File: config.mk
export PLATFORM = asap7
export DESIGN_NAME = piso_serial_tx
export DESIGN_NICKNAME = d
export VERILOG_FILES = /design/src/rtl/piso_tx_pkg.sv /design/src/rtl/bit_timer.sv /design/src/rtl/piso_serial_tx.sv
export SDC_FILE = /design/constraint.sdc
export NUM_CORES = 1
export LEC_CHECK = 0
export ABC_AREA = 0
export CAP_MARGIN = 30
export CORE_ASPECT_RATIO = 1.4
export CORE_MARGIN = 1.2
export CORE_UTILIZATION = 40
export CORNER = TC
export CTS_BUF_LIST = BUFx16f_ASAP7_75t_R
export DETAILED_ROUTE_END_ITERATION = 7
export DONT_BUFFER_PORTS = 1
export PLACE_DENSITY = 0.69
export SLEW_MARGIN = 20
export SYNTH_ARGS = -nofsm -noshare
export SYNTH_HDL_FRONTEND = slang
export SYNTH_HIERARCHICAL = 1
export SYNTH_MINIMUM_KEEP_SIZE = 0
export SYNTH_SLANG_ARGS = --single-unit
export TNS_END_PERCENT = 30
File: constraint.sdc
# times in ps, capacitances in fF
create_clock -name CLK -period 260 [get_ports CLK]
set_input_delay 26 -clock CLK [delete_from_list [all_inputs] [get_ports CLK]]
set_output_delay 26 -clock CLK [all_outputs]
set_load 0.5 [all_outputs]
File: src/rtl/piso_tx_pkg.sv
// Shared definitions for the parallel-in, serial-out frame transmitter.
// Holds the FSM state encoding, the fixed line levels and a width helper.
// Imported by piso_serial_tx and bit_timer.
package piso_tx_pkg;

    typedef enum logic [2:0] {
        IDLE   = 3'd0,
        START  = 3'd1,
        DATA   = 3'd2,
        PARITY = 3'd3,
        STOP   = 3'd4
    } tx_state_t;

    localparam logic IDLE_LEVEL  = 1'b1;
    localparam logic START_LEVEL = 1'b0;
    localparam logic STOP_LEVEL  = 1'b1;

    // Ceiling log2; returns 0 for value <= 1, callers clamp to a legal width.
    function automatic int clog2(input int value);
        int r;
        r = 0;
        while ((1 << r) < value) begin
            r = r + 1;
        end
        return r;
    endfunction

endpackage

File: src/rtl/bit_timer.sv
// BIT_CYCLES-modulo cycle counter pacing each serial bit.
// tc is combinational from the registered count; pre_tc flags that the next cycle is terminal.
// No backpressure: counts freely unless clear is held.
module bit_timer
    import piso_tx_pkg::*;
#(
    parameter int BIT_CYCLES = 4
) (
    input  logic clk,
    input  logic rst,
    input  logic clear,
    output logic tc,
    output logic pre_tc
);

    localparam int CW = (clog2(BIT_CYCLES) > 0) ? clog2(BIT_CYCLES) : 1;

    logic [CW-1:0] count;

    // Count 0..BIT_CYCLES-1 and wrap; clear parks the counter at 0.
    always_ff @(posedge clk or posedge rst) begin
        if (rst) begin
            count <= '0;
        end else if (clear || tc) begin
            count <= '0;
        end else begin
            count <= count + 1'b1;
        end
    end

    assign tc = (count == CW'(BIT_CYCLES - 1));

    // With one-clock bits every cycle is terminal, so the lookahead is constant.
    generate
        if (BIT_CYCLES == 1) begin : g_single
            assign pre_tc = 1'b1;
        end else begin : g_multi
            assign pre_tc = !clear && (count == CW'(BIT_CYCLES - 2));
        end
    endgenerate

endmodule

File: src/rtl/piso_serial_tx.sv
// Parallel-in, serial-out frame transmitter: start(0), data LSB first, [parity], stop(1).
// Latency: first start-bit clock is the cycle after Load && Ready; each bit held BIT_CYCLES clocks.
// Backpressure: Ready only in IDLE; Load while busy is dropped. Parity bit enabled by PISO_TX_PARITY_EN.
module piso_serial_tx
    import piso_tx_pkg::*;
#(
    parameter int WIDTH      = 8,
    parameter int BIT_CYCLES = 4
) (
    input  logic             CLK,
    input  logic             RST,
    input  logic [WIDTH-1:0] D,
    input  logic             Load,
    output logic             Ready,
    output logic             Q,
    output logic             Busy,
    output logic             Done
);

    localparam int   BW               = clog2(WIDTH + 1);
    localparam logic SINGLE_CYCLE_BIT = (BIT_CYCLES == 1);

    tx_state_t        state;
    logic [WIDTH-1:0] shift_reg;
    logic [WIDTH-1:0] shift_next;
    logic [BW-1:0]    bit_cnt;
    logic             timer_clear;
    logic             bit_tc;
    logic             bit_pre_tc;
`ifdef PISO_TX_PARITY_EN
    logic             parity_bit;
`endif

    assign shift_next  = shift_reg >> 1;
    assign timer_clear = (state == IDLE);

    bit_timer #(
        .BIT_CYCLES (BIT_CYCLES)
    ) u_bit_timer (
        .clk    (CLK),
        .rst    (RST),
        .clear  (timer_clear),
        .tc     (bit_tc),
        .pre_tc (bit_pre_tc)
    );

    // Frame FSM with registered line and handshake outputs.
    always_ff @(posedge CLK or posedge RST) begin
        if (RST) begin
            state     <= IDLE;
            shift_reg <= '0;
            bit_cnt   <= '0;
            Q         <= IDLE_LEVEL;
            Ready     <= 1'b1;
            Busy      <= 1'b0;
            Done      <= 1'b0;
`ifdef PISO_TX_PARITY_EN
            parity_bit <= 1'b0;
`endif
        end else begin
            Done <= 1'b0;
            case (state)
                IDLE: begin
                    if (Load && Ready) begin
                        shift_reg <= D;
`ifdef PISO_TX_PARITY_EN
                        parity_bit <= ^D;
`endif
                        state <= START;
                        Q     <= START_LEVEL;
                        Ready <= 1'b0;
                        Busy  <= 1'b1;
                    end
                end
                START: begin
                    if (bit_tc) begin
                        state   <= DATA;
                        bit_cnt <= '0;
                        Q       <= shift_reg[0];
                    end
                end
                DATA: begin
                    if (bit_tc) begin
                        shift_reg <= shift_next;
                        bit_cnt   <= bit_cnt + 1'b1;
                        if (bit_cnt == BW'(WIDTH - 1)) begin
`ifdef PISO_TX_PARITY_EN
                            state <= PARITY;
                            Q     <= parity_bit;
`else
                            state <= STOP;
                            Q     <= STOP_LEVEL;
                            Done  <= SINGLE_CYCLE_BIT;
`endif
                        end else begin
                            Q <= shift_next[0];
                        end
                    end
                end
`ifdef PISO_TX_PARITY_EN
                PARITY: begin
                    if (bit_tc) begin
                        state <= STOP;
                        Q     <= STOP_LEVEL;
                        Done  <= SINGLE_CYCLE_BIT;
                    end
                end
`endif
                STOP: begin
                    // Done is raised one edge early so it lands on the final stop clock.
                    if (bit_tc) begin
                        state <= IDLE;
                        Q     <= IDLE_LEVEL;
                        Ready <= 1'b1;
                        Busy  <= 1'b0;
                    end else begin
                        Done <= bit_pre_tc;
                    end
                end
                default: begin
                    state <= IDLE;
                    Q     <= IDLE_LEVEL;
                    Ready <= 1'b1;
                    Busy  <= 1'b0;
                end
            endcase
        end
    end

endmodule
File: asap7_excerpts/config.mk
# Some lines of asap7/config.mk
# The design's config.mk overrides what is set with ?=.
export DONT_USE_CELLS          = *x1p*_ASAP7* *xp*_ASAP7*
export DONT_USE_CELLS          += SDF* ICG*
export IO_PLACER_H             ?= M4
export IO_PLACER_V             ?= M5
export MIN_ROUTING_LAYER       ?= M2
export MIN_CLK_ROUTING_LAYER   ?= M4
export MAX_ROUTING_LAYER       ?= M7
File: asap7_excerpts/tech.lef
# Some lines of asap7/lef/asap7_tech_1x_201209.lef
LAYER M1
  TYPE ROUTING ;
  DIRECTION VERTICAL ;
  PITCH 0.036 ;
  WIDTH 0.018 ;
END M1
LAYER M2
  TYPE ROUTING ;
  DIRECTION HORIZONTAL ;
  WIDTH 0.018 ;
  PITCH 0.045 0.036 ;
END M2
LAYER M3
  TYPE ROUTING ;
  DIRECTION VERTICAL ;
  PITCH 0.036 ;
  WIDTH 0.018 ;
END M3
LAYER M4
  TYPE ROUTING ;
  DIRECTION HORIZONTAL ;
  PITCH 0.048 ;
  WIDTH 0.024 ;
END M4
LAYER M5
  TYPE ROUTING ;
  DIRECTION VERTICAL ;
  PITCH 0.048 ;
  WIDTH 0.024 ;
END M5
LAYER M6
  TYPE ROUTING ;
  DIRECTION HORIZONTAL ;
  PITCH 0.064 ;
  WIDTH 0.032 ;
END M6
LAYER M7
  TYPE ROUTING ;
  DIRECTION VERTICAL ;
  PITCH 0.064 ;
  WIDTH 0.032 ;
  TYPE ROUTING ;
  DIRECTION VERTICAL ;
END M7
# Some lines of asap7/lef/asap7sc7p5t_28_R_1x_220121a.lef
SITE asap7sc7p5t
  CLASS CORE ;
  SIZE 0.054 BY 0.270 ;
END asap7sc7p5t
File: asap7_excerpts/setRC.tcl
# Some lines of asap7/setRC.tcl
# Resistance in kohm and capacitance in fF, per um of wire. Final timing uses extracted values instead.
set_layer_rc -layer M2 -resistance 4.62311E-02 -capacitance 1.84542E-01
set_layer_rc -layer M3 -resistance 3.63251E-02 -capacitance 1.53955E-01
set_layer_rc -layer M4 -resistance 2.03083E-02 -capacitance 1.89434E-01
set_layer_rc -layer M5 -resistance 1.93005E-02 -capacitance 1.71593E-01
set_layer_rc -layer M6 -resistance 1.18619E-02 -capacitance 1.76146E-01
set_layer_rc -layer M7 -resistance 1.25311E-02 -capacitance 1.47030E-01
set_wire_rc -signal -resistance 3.23151E-02 -capacitance 1.73323E-01
set_wire_rc -clock -resistance 5.13971E-02 -capacitance 1.44549E-01
File: asap7_excerpts/cells.lib
/* Excerpt of the cell library that the flow read, with its values unchanged. It holds, for a
   selection of cell families, the type with the most total area after synthesis (run 1). Some cells
   of the worst setup path after synthesis (run 1) are included. Delay tables are given for some
   arcs of that path, cut to the rows and columns near its slews and loads. Where several tables fit
   an arc's edges, the slowest sets its delay; tables that set no delay on this path are left out.
   All files have the units and conditions of the first. Other cells, attributes and tables are
   omitted. */
/* asap7/lib/NLDM/asap7sc7p5t_AO_RVT_TT_nldm_211120.lib.gz */
library (asap7sc7p5t_AO_RVT_TT_nldm_211120) {
  delay_model : table_lookup;
  capacitive_load_unit (1,ff);
  leakage_power_unit : "1pW";
  time_unit : "1ps";
  voltage_unit : "1V";
  input_threshold_pct_fall : 50;
  input_threshold_pct_rise : 50;
  nom_temperature : 25;
  nom_voltage : 0.7;
  output_threshold_pct_fall : 50;
  output_threshold_pct_rise : 50;
  slew_lower_threshold_pct_fall : 10;
  slew_lower_threshold_pct_rise : 10;
  slew_upper_threshold_pct_fall : 90;
  slew_upper_threshold_pct_rise : 90;
  operating_conditions (PVT_0P7V_25C) {
    process : 1;
    temperature : 25;
    voltage : 0.7;
  }
  lu_table_template (delay_template_7x7_x1) {
    variable_1 : input_net_transition;
    variable_2 : total_output_net_capacitance;
  }
  cell (AOI21x1_ASAP7_75t_R) {
    area : 0.11664;
    leakage_power () {
      value : 126.959;
    }
    pin (Y) {
      direction : output;
      function : "(!A1 * !B) + (!A2 * !B)";
      timing () {
        related_pin : "B";
        timing_sense : negative_unate;
        timing_type : combinational;
        when : "(A1 * !A2)";
        cell_rise (delay_template_7x7_x1) {
          index_1 ("5, 10, 20");
          index_2 ("0.36, 0.72");
          values ( \
            "8.80199, 10.2761", \
            "10.3047, 11.7541", \
            "13.0771, 14.8806" \
          );
        }
      }
    }
    pin (A1) {
      direction : input;
      capacitance : 1.11252;
    }
    pin (A2) {
      direction : input;
      capacitance : 0.963289;
    }
    pin (B) {
      direction : input;
      capacitance : 1.13437;
    }
  }
}
/* asap7/lib/NLDM/asap7sc7p5t_INVBUF_RVT_TT_nldm_220122.lib.gz */
library (asap7sc7p5t_INVBUF_RVT_TT_nldm_211120) {
  lu_table_template (delay_template_7x7_x1) {
    variable_1 : input_net_transition;
    variable_2 : total_output_net_capacitance;
  }
  cell (BUFx4f_ASAP7_75t_R) {
    area : 0.11664;
    pin (Y) {
      direction : output;
      function : "A";
      timing () {
        related_pin : "A";
        timing_sense : positive_unate;
        timing_type : combinational;
        cell_rise (delay_template_7x7_x1) {
          index_1 ("5, 10, 20");
          index_2 ("5.76, 11.52, 23.04");
          values ( \
            "19.7201, 25.7617, 37.3911", \
            "21.4667, 27.5154, 39.1462", \
            "24.7324, 30.7449, 42.3014" \
          );
        }
      }
    }
    pin (A) {
      direction : input;
      capacitance : 1.00419;
    }
  }
  cell (INVx1_ASAP7_75t_R) {
    area : 0.04374;
    leakage_power () {
      value : 51.1588;
    }
    pin (Y) {
      direction : output;
      function : "!A";
    }
    pin (A) {
      direction : input;
      capacitance : 0.619928;
    }
  }
}
/* asap7/lib/NLDM/asap7sc7p5t_OA_RVT_TT_nldm_211120.lib.gz */
library (asap7sc7p5t_OA_RVT_TT_nldm_211120) {
  lu_table_template (delay_template_7x7_x1) {
    variable_1 : input_net_transition;
    variable_2 : total_output_net_capacitance;
  }
  cell (OA211x2_ASAP7_75t_R) {
    area : 0.11664;
    leakage_power () {
      value : 158.446;
    }
    pin (Y) {
      direction : output;
      function : "(A1 * B * C) + (A2 * B * C)";
      timing () {
        related_pin : "C";
        timing_sense : positive_unate;
        timing_type : combinational;
        when : "(A1 * A2 * B)";
        cell_fall (delay_template_7x7_x1) {
          index_1 ("5, 10, 20");
          index_2 ("1.44, 2.88, 5.76");
          values ( \
            "37.0058, 41.0607, 47.5157", \
            "38.6479, 42.7264, 49.1665", \
            "42.104, 46.1781, 52.5883" \
          );
        }
      }
    }
    pin (A1) {
      direction : input;
      capacitance : 0.488092;
    }
    pin (A2) {
      direction : input;
      capacitance : 0.516908;
    }
    pin (B) {
      direction : input;
      capacitance : 0.393812;
    }
    pin (C) {
      direction : input;
      capacitance : 0.404454;
    }
  }
}
/* asap7/lib/NLDM/asap7sc7p5t_SEQ_RVT_TT_nldm_220123.lib */
library (asap7sc7p5t_SEQ_RVT_TT_nldm_220123) {
  lu_table_template (delay_template_7x7) {
    variable_1 : input_net_transition;
    variable_2 : total_output_net_capacitance;
  }
  cell (DFFASRHQNx1_ASAP7_75t_R) {
    area : 0.37908;
    leakage_power () {
      value : 288.555;
    }
    pin (QN) {
      direction : output;
      function : "IQN";
      timing () {
        related_pin : "CLK";
        timing_sense : non_unate;
        timing_type : rising_edge;
        cell_fall (delay_template_7x7) {
          index_1 ("5, 10, 20");
          index_2 ("2.88, 5.76");
          values ( \
            "67.2161, 80.6453", \
            "68.9454, 82.3745", \
            "72.3062, 85.7377" \
          );
        }
      }
    }
    pin (CLK) {
      direction : input;
      capacitance : 0.462899;
    }
    pin (D) {
      direction : input;
      capacitance : 0.561679;
    }
    pin (RESETN) {
      direction : input;
      capacitance : 0.73979;
    }
    pin (SETN) {
      direction : input;
      capacitance : 1.07945;
    }
    ff (IQN,IQNN) {
      clear : "!SETN";
      clocked_on : "CLK";
      next_state : "!D";
      preset : "!RESETN";
    }
  }
}
/* asap7/lib/NLDM/asap7sc7p5t_SIMPLE_RVT_TT_nldm_211120.lib.gz */
library (asap7sc7p5t_SIMPLE_RVT_TT_nldm_211120) {
  lu_table_template (delay_template_7x7_x1) {
    variable_1 : input_net_transition;
    variable_2 : total_output_net_capacitance;
  }
  cell (NAND2x1_ASAP7_75t_R) {
    area : 0.08748;
    leakage_power () {
      value : 91.2355;
    }
    pin (Y) {
      direction : output;
      function : "(!A) + (!B)";
    }
    pin (A) {
      direction : input;
      capacitance : 0.990183;
    }
    pin (B) {
      direction : input;
      capacitance : 0.990331;
    }
  }
  cell (NAND2x2_ASAP7_75t_R) {
    area : 0.1458;
    pin (Y) {
      direction : output;
      function : "(!A) + (!B)";
      timing () {
        related_pin : "A";
        timing_sense : negative_unate;
        timing_type : combinational;
        cell_rise (delay_template_7x7_x1) {
          index_1 ("20, 40, 80");
          index_2 ("1.44, 2.88");
          values ( \
            "15.6461, 18.69", \
            "21.1904, 25.2834", \
            "28.903, 34.6813" \
          );
        }
      }
    }
    pin (A) {
      direction : input;
      capacitance : 1.92205;
    }
    pin (B) {
      direction : input;
      capacitance : 2.03952;
    }
  }
  cell (OR2x2_ASAP7_75t_R) {
    area : 0.08748;
    pin (Y) {
      direction : output;
      function : "(A) + (B)";
      timing () {
        related_pin : "B";
        timing_sense : positive_unate;
        timing_type : combinational;
        cell_rise (delay_template_7x7_x1) {
          index_1 ("20, 40, 80");
          index_2 ("1.44, 2.88");
          values ( \
            "22.9323, 26.2979", \
            "28.5069, 31.9444", \
            "36.1369, 39.7059" \
          );
        }
      }
    }
    pin (A) {
      direction : input;
      capacitance : 0.506717;
    }
    pin (B) {
      direction : input;
      capacitance : 0.520764;
    }
  }
}
# [Word-level counts from Yosys, hierarchy flattened]
# Cells that the tools add are included.
[op_classes] n_addsub=2 n_eq_ne=11 mux=25 bitwise_logic=1 n_reduce_logical=13
[ops] op="$mux 8" count=2
[ops] op="$pmux 8 s2" count=1
[ops] op="$mux 3" count=5
[ops] op="$pmux 3 s4" count=1
[ops] op="$mux 1" count=9
[ops] op="$reduce_and 3->1" count=3
[ops] op="$mux 4" count=2
[ops] op="$pmux 4 s2" count=1
[ops] op="$ne 2x1->1 const B" count=3
[ops] op="$pmux 1 s3" count=2
[ops] op="$reduce_and 5->1" count=1
[ops] op="$add 4x1->4 const B" count=1
[ops] op="$eq 2x2->1 const B" count=2
[ops] op="$eq 4x3->1 const B" count=1
[ops] op="$ne 2x2->1 const B" count=2
[ops] op="$pmux 1 s4" count=1
[ops] op="$reduce_and 4->1" count=1
[ops] op="$reduce_bool 2->1" count=2
[ops] op="$eq 3x1->1 const B" count=1
[ops] op="$eq 3x2->1 const B" count=1
[ops] op="$eq 3x3->1 const B" count=1
[ops] op="$logic_not 3->1" count=1
[ops] op="$add 2x1->2 const B" count=1
[ops] op="$logic_and 1x1->1" count=2
[ops] op="other kinds (5)" count=5
[word_totals] ff_bits=21 in_bits=11

# [Longest topological paths before layout]
# Gate-level depths: netlist (run 1).
[logic_depth] depth_word=5 mapped_depth=7 mapped_depth_nobuf=5

# [Modules after synthesis]
# The synthesis (run 1) kept the hierarchy.
[by_module_without_submodules] module="piso_serial_tx" n_inst=1 cells_per_inst=111 area_each_um2=15.994
[by_module_without_submodules] module="bit_timer" n_inst=1 cells_per_inst=11 area_each_um2=1.516

# [Worst setup path before layout (run 1)]
# No wires, ideal clock.
[synth_timing] path_type="register to register" startpoint="register state[2]" endpoint="register shift_reg[0]" arrival_ps=233.1 required_time_ps=236.5 setup_slack_ps=3.4 path_stages_with_launch=8 path_buffers=2 path_cell_list="DFFASRHQNx1 > NAND2x2 > OR2x2 > BUFx4f > BUFx4f > NAND2x1 > OA211x2 > AOI21x1"
[synth_between] elab_chain_len=3 elab_cells_between_ends=7 classes_between="eq/ne: 3; mux: 1; reduce/logical: 3"
[synth_lines] element="from (decl)" line_no="piso_serial_tx.sv:23" source="tx_state_t state;"
[synth_lines] element="from (signal assigned)" line_no="piso_serial_tx.sv:50" source="state <= IDLE;"
[synth_lines] element="from (signal assigned)" line_no="piso_serial_tx.sv:69" source="state <= START;"
[synth_lines] element="from (signal assigned)" line_no="piso_serial_tx.sv:77" source="state <= DATA;"
[synth_lines] element="$eq 3x2->1 or $logic_not 3->1 (tied branches)" line_no="piso_serial_tx.sv:62" source="case (state)"
[synth_lines] element="$ne 2x1->1 (no source line) (tied with other cells)"
[synth_lines] element="$reduce_and 3->1 (no source line)"
[synth_lines] element="to (signal assigned)" line_no="piso_serial_tx.sv:84" source="shift_reg <= shift_next;"
[synth_lines] element="to (decl)" line_no="piso_serial_tx.sv:24" source="logic [WIDTH-1:0] shift_reg;"
# Parallel ways exist; a longest one is shown, timed or not.
# A chain may end at the register's enable or synchronous reset.

# [Worst setup path in the final report (run 1)]
[layout_timing] startpoint="register state[0]" endpoint="register shift_reg[0]"
# The elaborated chain is that of the path after synthesis.

# [The excerpt's cells in the synthesized netlist (run 1)]
[synth_cells_by_type] cell_type="DFFASRHQNx1" count=21 total_area_um2=7.961
[synth_cells_by_type] cell_type="AOI21x1" count=9 total_area_um2=1.050
[synth_cells_by_type] cell_type="OA211x2" count=8 total_area_um2=0.933
[synth_cells_by_type] cell_type="NAND2x1" count=10 total_area_um2=0.875
[synth_cells_by_type] cell_type="INVx1" count=16 total_area_um2=0.700
[synth_cells_by_type] cell_type="BUFx4f" count=3 total_area_um2=0.350
[synth_cells_by_type] cell_type="OR2x2" count=3 total_area_um2=0.262
[synth_cells_by_type] cell_type="NAND2x2" count=1 total_area_um2=0.146
[synth_cells_by_type] cell_type="types not in the excerpt (20)" count=51 total_area_um2=5.234
[synth_cells_by_type] cell_type="all cells" count=122 total_area_um2=17.511

# [Cell delays on the worst setup path before layout (run 1)]
# No wires, ideal clock.
[synth_path_start] path_type="register to register" launch_clk_at_ps=0.0
[synth_path_arcs] cell_type="DFFASRHQNx1" pins="CLK->QN" edges="rise->fall" input_slew_ps=0.0 load_cap_fF=5.39 arc_delay_ps=77.2
[synth_path_arcs] cell_type="NAND2x2" pins="A->Y" edges="fall->rise" input_slew_ps=54.1 load_cap_fF=2.09 arc_delay_ps=26.0
[synth_path_arcs] cell_type="OR2x2" pins="B->Y" edges="rise->rise" input_slew_ps=26.6 load_cap_fF=1.00 arc_delay_ps=23.7
[synth_path_arcs] cell_type="BUFx4f" pins="A->Y" edges="rise->rise" input_slew_ps=9.9 load_cap_fF=7.06 arc_delay_ps=22.8
[synth_path_arcs] cell_type="BUFx4f" pins="A->Y" edges="rise->rise" input_slew_ps=19.5 load_cap_fF=6.06 arc_delay_ps=24.9
[synth_path_arcs] cell_type="NAND2x1" pins="B->Y" edges="rise->fall" input_slew_ps=17.4 load_cap_fF=0.40 arc_delay_ps=8.5
[synth_path_arcs] cell_type="OA211x2" pins="C->Y" edges="fall->fall" input_slew_ps=9.1 load_cap_fF=1.13 arc_delay_ps=37.5
[synth_path_arcs] cell_type="AOI21x1" pins="B->Y" edges="fall->rise" input_slew_ps=14.5 load_cap_fF=0.56 arc_delay_ps=12.5
[synth_path_end] arrival_ps=233.1 required_time_ps=236.5 setup_slack_ps=3.4

==> run metrics, run 1 <==
status complete, no violations; Seq cells post-synth 21; DR WL/cell between 1 and 1.5 um; Top Metal Used M5; max frequency about 4000 MHz; Antenna diodes 0; Die Y just over 10 um; starting density of the core 42.05%; global-route wire length before repair 511 um; Final min period roughly 250 ps; area leader, netlist DFFASRHQNx1; DRT M2 WL approximately 100 um; Max-Cap Viols 0; Vias per Instance about 5.6; pin count of the biggest net entering global routing 20; crit end category register; routability cong. a little under 0.5; most instantiated library cell after synthesis DFFASRHQNx1; clock latency on the worst-skew pair around 36 ps; DRT iter0 DRCs 27; Cell Rows 28; fin. max-slew vios 0; Fillers 210; vias in the first global route roughly 1,100; ys async rst share 100.0%; final setup fails 0; CP Launch Type register; Port Buffers 0; Synth Warn # 33; worst slew pin tran 170.9 ps; Final Cycle Share between 90 and 100%; CP Class reg -> reg; area grow syn2layout 21.90%; antenna-violating nets left 0; TritonCTS Buffers 3; Max Fanout on Critical Path 16; Worst VDD drop approximately 13,000 uV; DR WL M3 170 um; CTS Sinks 21; first drt pass iteration count 2; register area roughly 8.0 um^2; cell count after synthesis roughly 120; Worst path max stage delay ~85 ps; Reg clk slew, reported paths approximately 10 ps; Buf+Inv Stages, Crit Path 0; cell family with most CP delay simple AND/OR/NAND/NOR gates; slowest CP cell DFFASRHQNx1; GR Overflow Total 0; WL M4 ~12 um; prevailing post-synth register cell DFFASRHQNx1; dpl hpwl ~240 um; Final Skew 1.550 ps; die area 81.72 um^2; final hold viol count 0; RSZ-0062 raised after global routing no; synth unique cells 28; crit-path cells NAND2x2 > OR2x2 > NAND2x1 > OA211x2 > AOI21x1; worst relative slew slack 46.59%; final setup TNS 0 ps; CTS tree done; DRC violations left 0; LEAKAGE ~0.015 uW; GRT Total Usage slightly below 5%; HP Class in -> async; Multi-input gate area roughly 8.1 um^2; CTS resizes 0; Core ar. ~42 um^2; Post-Route WL 302 um; Root Buffer BUFx16f; Yosys top cell area share a little under half; Ports 15; flip-flop count of the largest register after layout 8; mapped cell area 17.51 um^2; Synth top cells by count DFFASRHQNx1, INVx1, NAND2x1, AOI21x1; H-tree level count 1; final layout net count roughly 160; maximum clock path buffer count 2; syn avg cell area 0.1435 um^2; routed vias 1,159; Arr. time, crit path 267 ps; layout cell share with drive strength beyond 1 roughly a quarter; P per Cell Area 24,170 nW/um^2; sequential-to-total area share from yosys stat between 40% and 50%; synth top area cells DFFASRHQNx1, AOI21x1, OA211x2, NAND2x1, AO21x1; Worst Path Required 277 ps; Final Util about half; Die Span X approximately 8.0 um
power by group:
part | internal (uW) | leakage [uW] | switching, uW
registers | 141 | 0.00355 | 33.1
clock network | 80.6 | 0.00156 | 35.0
logic | 106 | 0.00995 | 120
total | 328 | 0.0151 | 188
worst paths after layout:
check	slack, ps	end	start	cells past startpoint
setup / recovery	10	shift_reg[0]$_DFFE_PP0P_	state[0]$_DFFE_PP0P_	5
hold / removal	3	u_bit_timer/count[0]$_DFF_PP0_	RST	3
setup reg to reg	10	shift_reg[0]$_DFFE_PP0P_	state[0]$_DFFE_PP0P_	5
hold reg to reg	58	shift_reg[4]$_DFFE_PP0P_	shift_reg[4]$_DFFE_PP0P_	1
max in group asynchronous	175	Q$_DFFE_PP1P_	RST	1
min in group CLK	12	state[0]$_DFFE_PP0P_	Load	3
per-layer routing:
layer / global-route usage, % / vias up
M1: - / 451
M2: 8.619 / 659
M5: 2.299 / 0
M3: 11.45 / 35
M7: 0 / -
M4: 1.365 / 14
M6: 0 / 0
area by class of cell:
class	count	area share (%)
repair buffers	12	4.713
flip-flops and latches	21	37.30
inverters	17	3.552
multi-input cells	77	37.77
well taps	56	7.650
clock inverters	1	0.2049
tie cells	21	4.303
clock buffers	3	4.508
timing repair:
item	4_1_cts	5_1_grt
setup endpoints to repair	0	5
setup buffers	0	1
endpoints found under the hold margin	3	0
hold buffers	3	0
placed cells by master (no fill, tap or decap), drive strengths merged:
cell type   n
AND2        5
AND3        8
AND4        1
AO21        9
AO221       1
AO32        3
AOI21       9
AOI211      1
BUF        15
DFFASRHQN  21
INV        18
NAND2      11
NOR2        5
NOR3        1
OA21        3
OA211       8
OAI21       5
OR2         3
OR3         1
OR4         2
TIEHI      21
XOR2        1
per-stage QoR:
stage | setup slack [ps] | cell area (um^2) | hold slack [ps] | cells | total power (uW)
3_3_place_gp | 11.17 | 20.03 | 10.19 | 200 | 393.5
2_1_floorplan | 3.420 | 18.34 | 9.965 | 141 | 378.6
6_report | 9.817 | 21.35 | 2.892 | 208 | 515.9
5_1_grt | 0.8148 | 21.35 | 4.557 | 208 | 536.3
4_1_cts | 8.168 | 21.26 | 2.320 | 207 | 517.1
3_5_place_dp | 5.279 | 20.03 | 10.54 | 200 | 399.0
worst register-to-register path: cells and delay by family (launching register included):
kind               cells  stage delay (ps)
and+or+nand+nor        3               91
DFF                    1               85
AOI/OAI and AO/OA      2               54
cell families after synthesis:
family,synth area share [%]
other cells,0.4996
compound gates,24.81
xor+xnor,0.9992
simple gates,20.23
buf+inv,7.993
flops,45.46
No activity file was read; power rests on OpenSTA's default activity.
==> inputs of run 2 (changes only) <==
--- a/config.mk
+++ b/config.mk
@@ -12,13 +12,12 @@
 export CORE_UTILIZATION = 40
 export CORNER = TC
 export CTS_BUF_LIST = BUFx16f_ASAP7_75t_R
+export CTS_CLUSTER_SIZE = 28
 export DETAILED_ROUTE_END_ITERATION = 7
 export DONT_BUFFER_PORTS = 1
 export PLACE_DENSITY = 0.69
 export SLEW_MARGIN = 20
 export SYNTH_ARGS = -nofsm -noshare
 export SYNTH_HDL_FRONTEND = slang
-export SYNTH_HIERARCHICAL = 1
-export SYNTH_MINIMUM_KEEP_SIZE = 0
 export SYNTH_SLANG_ARGS = --single-unit
 export TNS_END_PERCENT = 30
==> run metrics, run 2 <==
status complete, no violations; final layout net count 166 (+1.2%); synth top area cells DFFASRHQNx1, OAI21x1, OR3x1, AOI21x1, OA211x2; final setup TNS 0 ps (unchanged); worst relative slew slack 53.70% (+7.1 points); area grow syn2layout 18.23%; clock latency on the worst-skew pair 37 ps (about the same); RSZ-0062 raised after global routing no; max frequency 4186 MHz (+4.7%); Worst R2R End bit_cnt[1]$_DFFE_PP0P_; Synth top cells by count DFFASRHQNx1, INVx1, OR3x1, OAI21x1, AND3x1; Root Buffer BUFx16f; DRT M2 WL 114 um (+9.6%); R2R setup slack 21 ps (+11 ps); Finished Layout Cells 212 (+1.9%); DR WL M3 191 um (+12%); worst slew pin tran 148.1 ps (-22.75 ps); DRC violations left 0 (unchanged); routability cong. 0.4769 (-3.9%); Psw 216.5 uW (+15%); dpl hpwl 268.6 um (+14%); TritonCTS Buffers 3 (unchanged); GRT Total Usage 5.156% (+0.24 points); CTS resizes 0 (unchanged); Reg clk slew, reported paths 11 ps (about the same); CP Class reg -> reg; global-route wire length before repair 589 um (+15%); HP Class in -> async; Seq pwr share 30.2% (-3.6 points); antenna-violating nets left 0 (unchanged); clock power share 20.0% (-2.4 points); DRT iter0 DRCs 54 (+100%); Min Hold Slack 5.481 ps (+2.589 ps); Post-Route WL 345 um (+14%); switching share of total power 36.87% (+0.50 points); synth unique cells 36 (+29%); Arr. time, crit path 269 ps (+2 ps); Yosys top cell area share 42.36% (-3.1 points); Final Cycle Share 91.87% (-4.4 points); flip-flop count of the largest register after layout 8 (unchanged); slowest CP cell DFFASRHQNx1; Seq cells post-synth 21 (unchanged); sequential-to-total area share from yosys stat 42.36% (-3.1 points); crit-path cells BUFx6f > XOR2x2 > AND3x2 > OAI21x1 > OA21x2; most instantiated library cell after synthesis DFFASRHQNx1; Max-Cap Viols 0 (unchanged); mapped cell area 18.79 um^2 (+7.3%); Worst VDD drop 8730 uV (-31%); Top Metal Used M5; Synth Warn # 1 (-97%); P_int 370.6 uW (+13%); syn avg cell area 0.1446 um^2 (+0.72%); cell count after synthesis 130 (+6.6%); placed insts 208 (+4.0%); CP Launch Type register; GR Overflow Total 0 (unchanged); hold bufs inserted after CTS 0 (-3); Worst path max stage delay 78 ps (-7 ps); worst reg2reg path depth 5 (unchanged); post-CTS setup buffers 0 (unchanged); LEAKAGE 0.01646 uW (+9.2%); layout cell share with drive strength beyond 1 27.92% (+2.9 points); fin. max-slew vios 0 (unchanged); maximum clock path buffer count 2 (unchanged); pin count of the biggest net entering global routing 17 (-15%); Antenna diodes 0 (unchanged); WL M4 26 um (+120%); crit end category register; Core ar. 44.82 um^2 (+7.6%); die area 86.11 um^2 (+5.4%); most frequent cells in the layout DFFASRHQNx1, TIEHIx1, INVx1; Die Y 10.51 um (+2.8%); Cell Rows 29 (+3.6%); Final Util 49.58% (-1.7 points); combinational share of power 49.8% (+6.0 points); Final min period 238.9 ps (-11.31 ps); area leader, netlist DFFASRHQNx1; DR WL/cell 1.627 um (+12%); prevailing post-synth register cell DFFASRHQNx1; P per Cell Area 26,420 nW/um^2 (+9.3%); reg2reg start state[1]$_DFFE_PP0P_; CTS Sinks 21 (unchanged); Ports 15 (unchanged); Final Skew 2.086 ps (+0.5355 ps); Power Total 587.1 uW (+14%); Vias per Instance 6.231 (+12%); CTS tree done; Max Fanout on Critical Path 16 (unchanged); Die Span X 8.193 um (+2.5%); ys async rst share 100.0% (unchanged); H-tree level count 1 (unchanged); Port Buffers 0 (unchanged); Worst Path Required 290 ps (+14 ps); final setup fails 0 (unchanged); starting density of the core 41.93% (-0.12 points); first drt pass iteration count 4 (+2); vias in the first global route 1,257 (+10%); final hold viol count 0 (unchanged); routed vias 1,321 (+14%)
-- run 2: layout make-up --
class | count | area [um^2]
Clock inverter | 1 | 0.05832
Clock buffer | 3 | 0.9623
Multi-Input combinational cell | 83 | 9.040
Timing Repair Buffer | 9 | 0.8456
Tie cell | 21 | 0.9185
Tap cell | 58 | 1.691
Inverter | 16 | 0.7436
Fill cell | 227 | 22.60
Sequential cell | 21 | 7.961
-- run 2: routing by layer --
metal  vias up  GRT usage, %
M7           -             0
M1         485             -
M5           0         1.553
M2         749         10.42
M4          11         1.724
M3          76         11.24
M6           0             0
-- run 2: worst max-delay path: cells and delay by family, from the launching register on --
kind	cells	cell delay, ps
flops	1	78
simple gates	1	38
buf+inv	1	37
compound gates	2	39
xor+xnor	1	37
-- run 2: kinds of logic (layout without fill, tap and decap cells) --
family	Yosys count	in the layout	share of synthesized area [%]
compound gates	43	43	27.31
simple gates	38	38	19.08
buf+inv	25	29	9.310
flops	21	21	42.36
xor+xnor	2	2	1.707
other cells	1	21	0.2327
-- run 2: power groups by stage --
| stage | Sequential (uW) | Combinational [uW] | Clock [uW] |
|---|---|---|---|
| finish | 177 | 292 | 118 |
| global route | 180 | 307 | 121 |
| CTS | 177 | 292 | 119 |
| detailed placement | 179 | 290 | 0 |
| global placement | 178 | 286 | 0 |
| floorplan | 177 | 263 | 0 |
-- run 2: worst max path at each step --
stage	from	endpoint	slack [ps]
after CTS	state[1]$_DFFE_PP0P_	bit_cnt[1]$_DFFE_PP0P_	22
final	state[1]$_DFFE_PP0P_	bit_cnt[1]$_DFFE_PP0P_	21
after floorplan	state[2]$_DFFE_PP0P_	shift_reg[7]$_DFFE_PP0P_	32
after detailed placement	state[1]$_DFFE_PP0P_	bit_cnt[1]$_DFFE_PP0P_	24
after global placement	state[1]$_DFFE_PP0P_	bit_cnt[1]$_DFFE_PP0P_	25
after global routing	state[1]$_DFFE_PP0P_	bit_cnt[1]$_DFFE_PP0P_	16
-- run 2: through the flow --
stage                     worst slack (ps)  area [um^2]
after global placement               25.16        21.20
after global routing                 16.00        22.22
after detailed placement             24.48        21.20
final                                21.13        22.22
after floorplan                      32.36        19.67
after CTS                            22.41        22.22
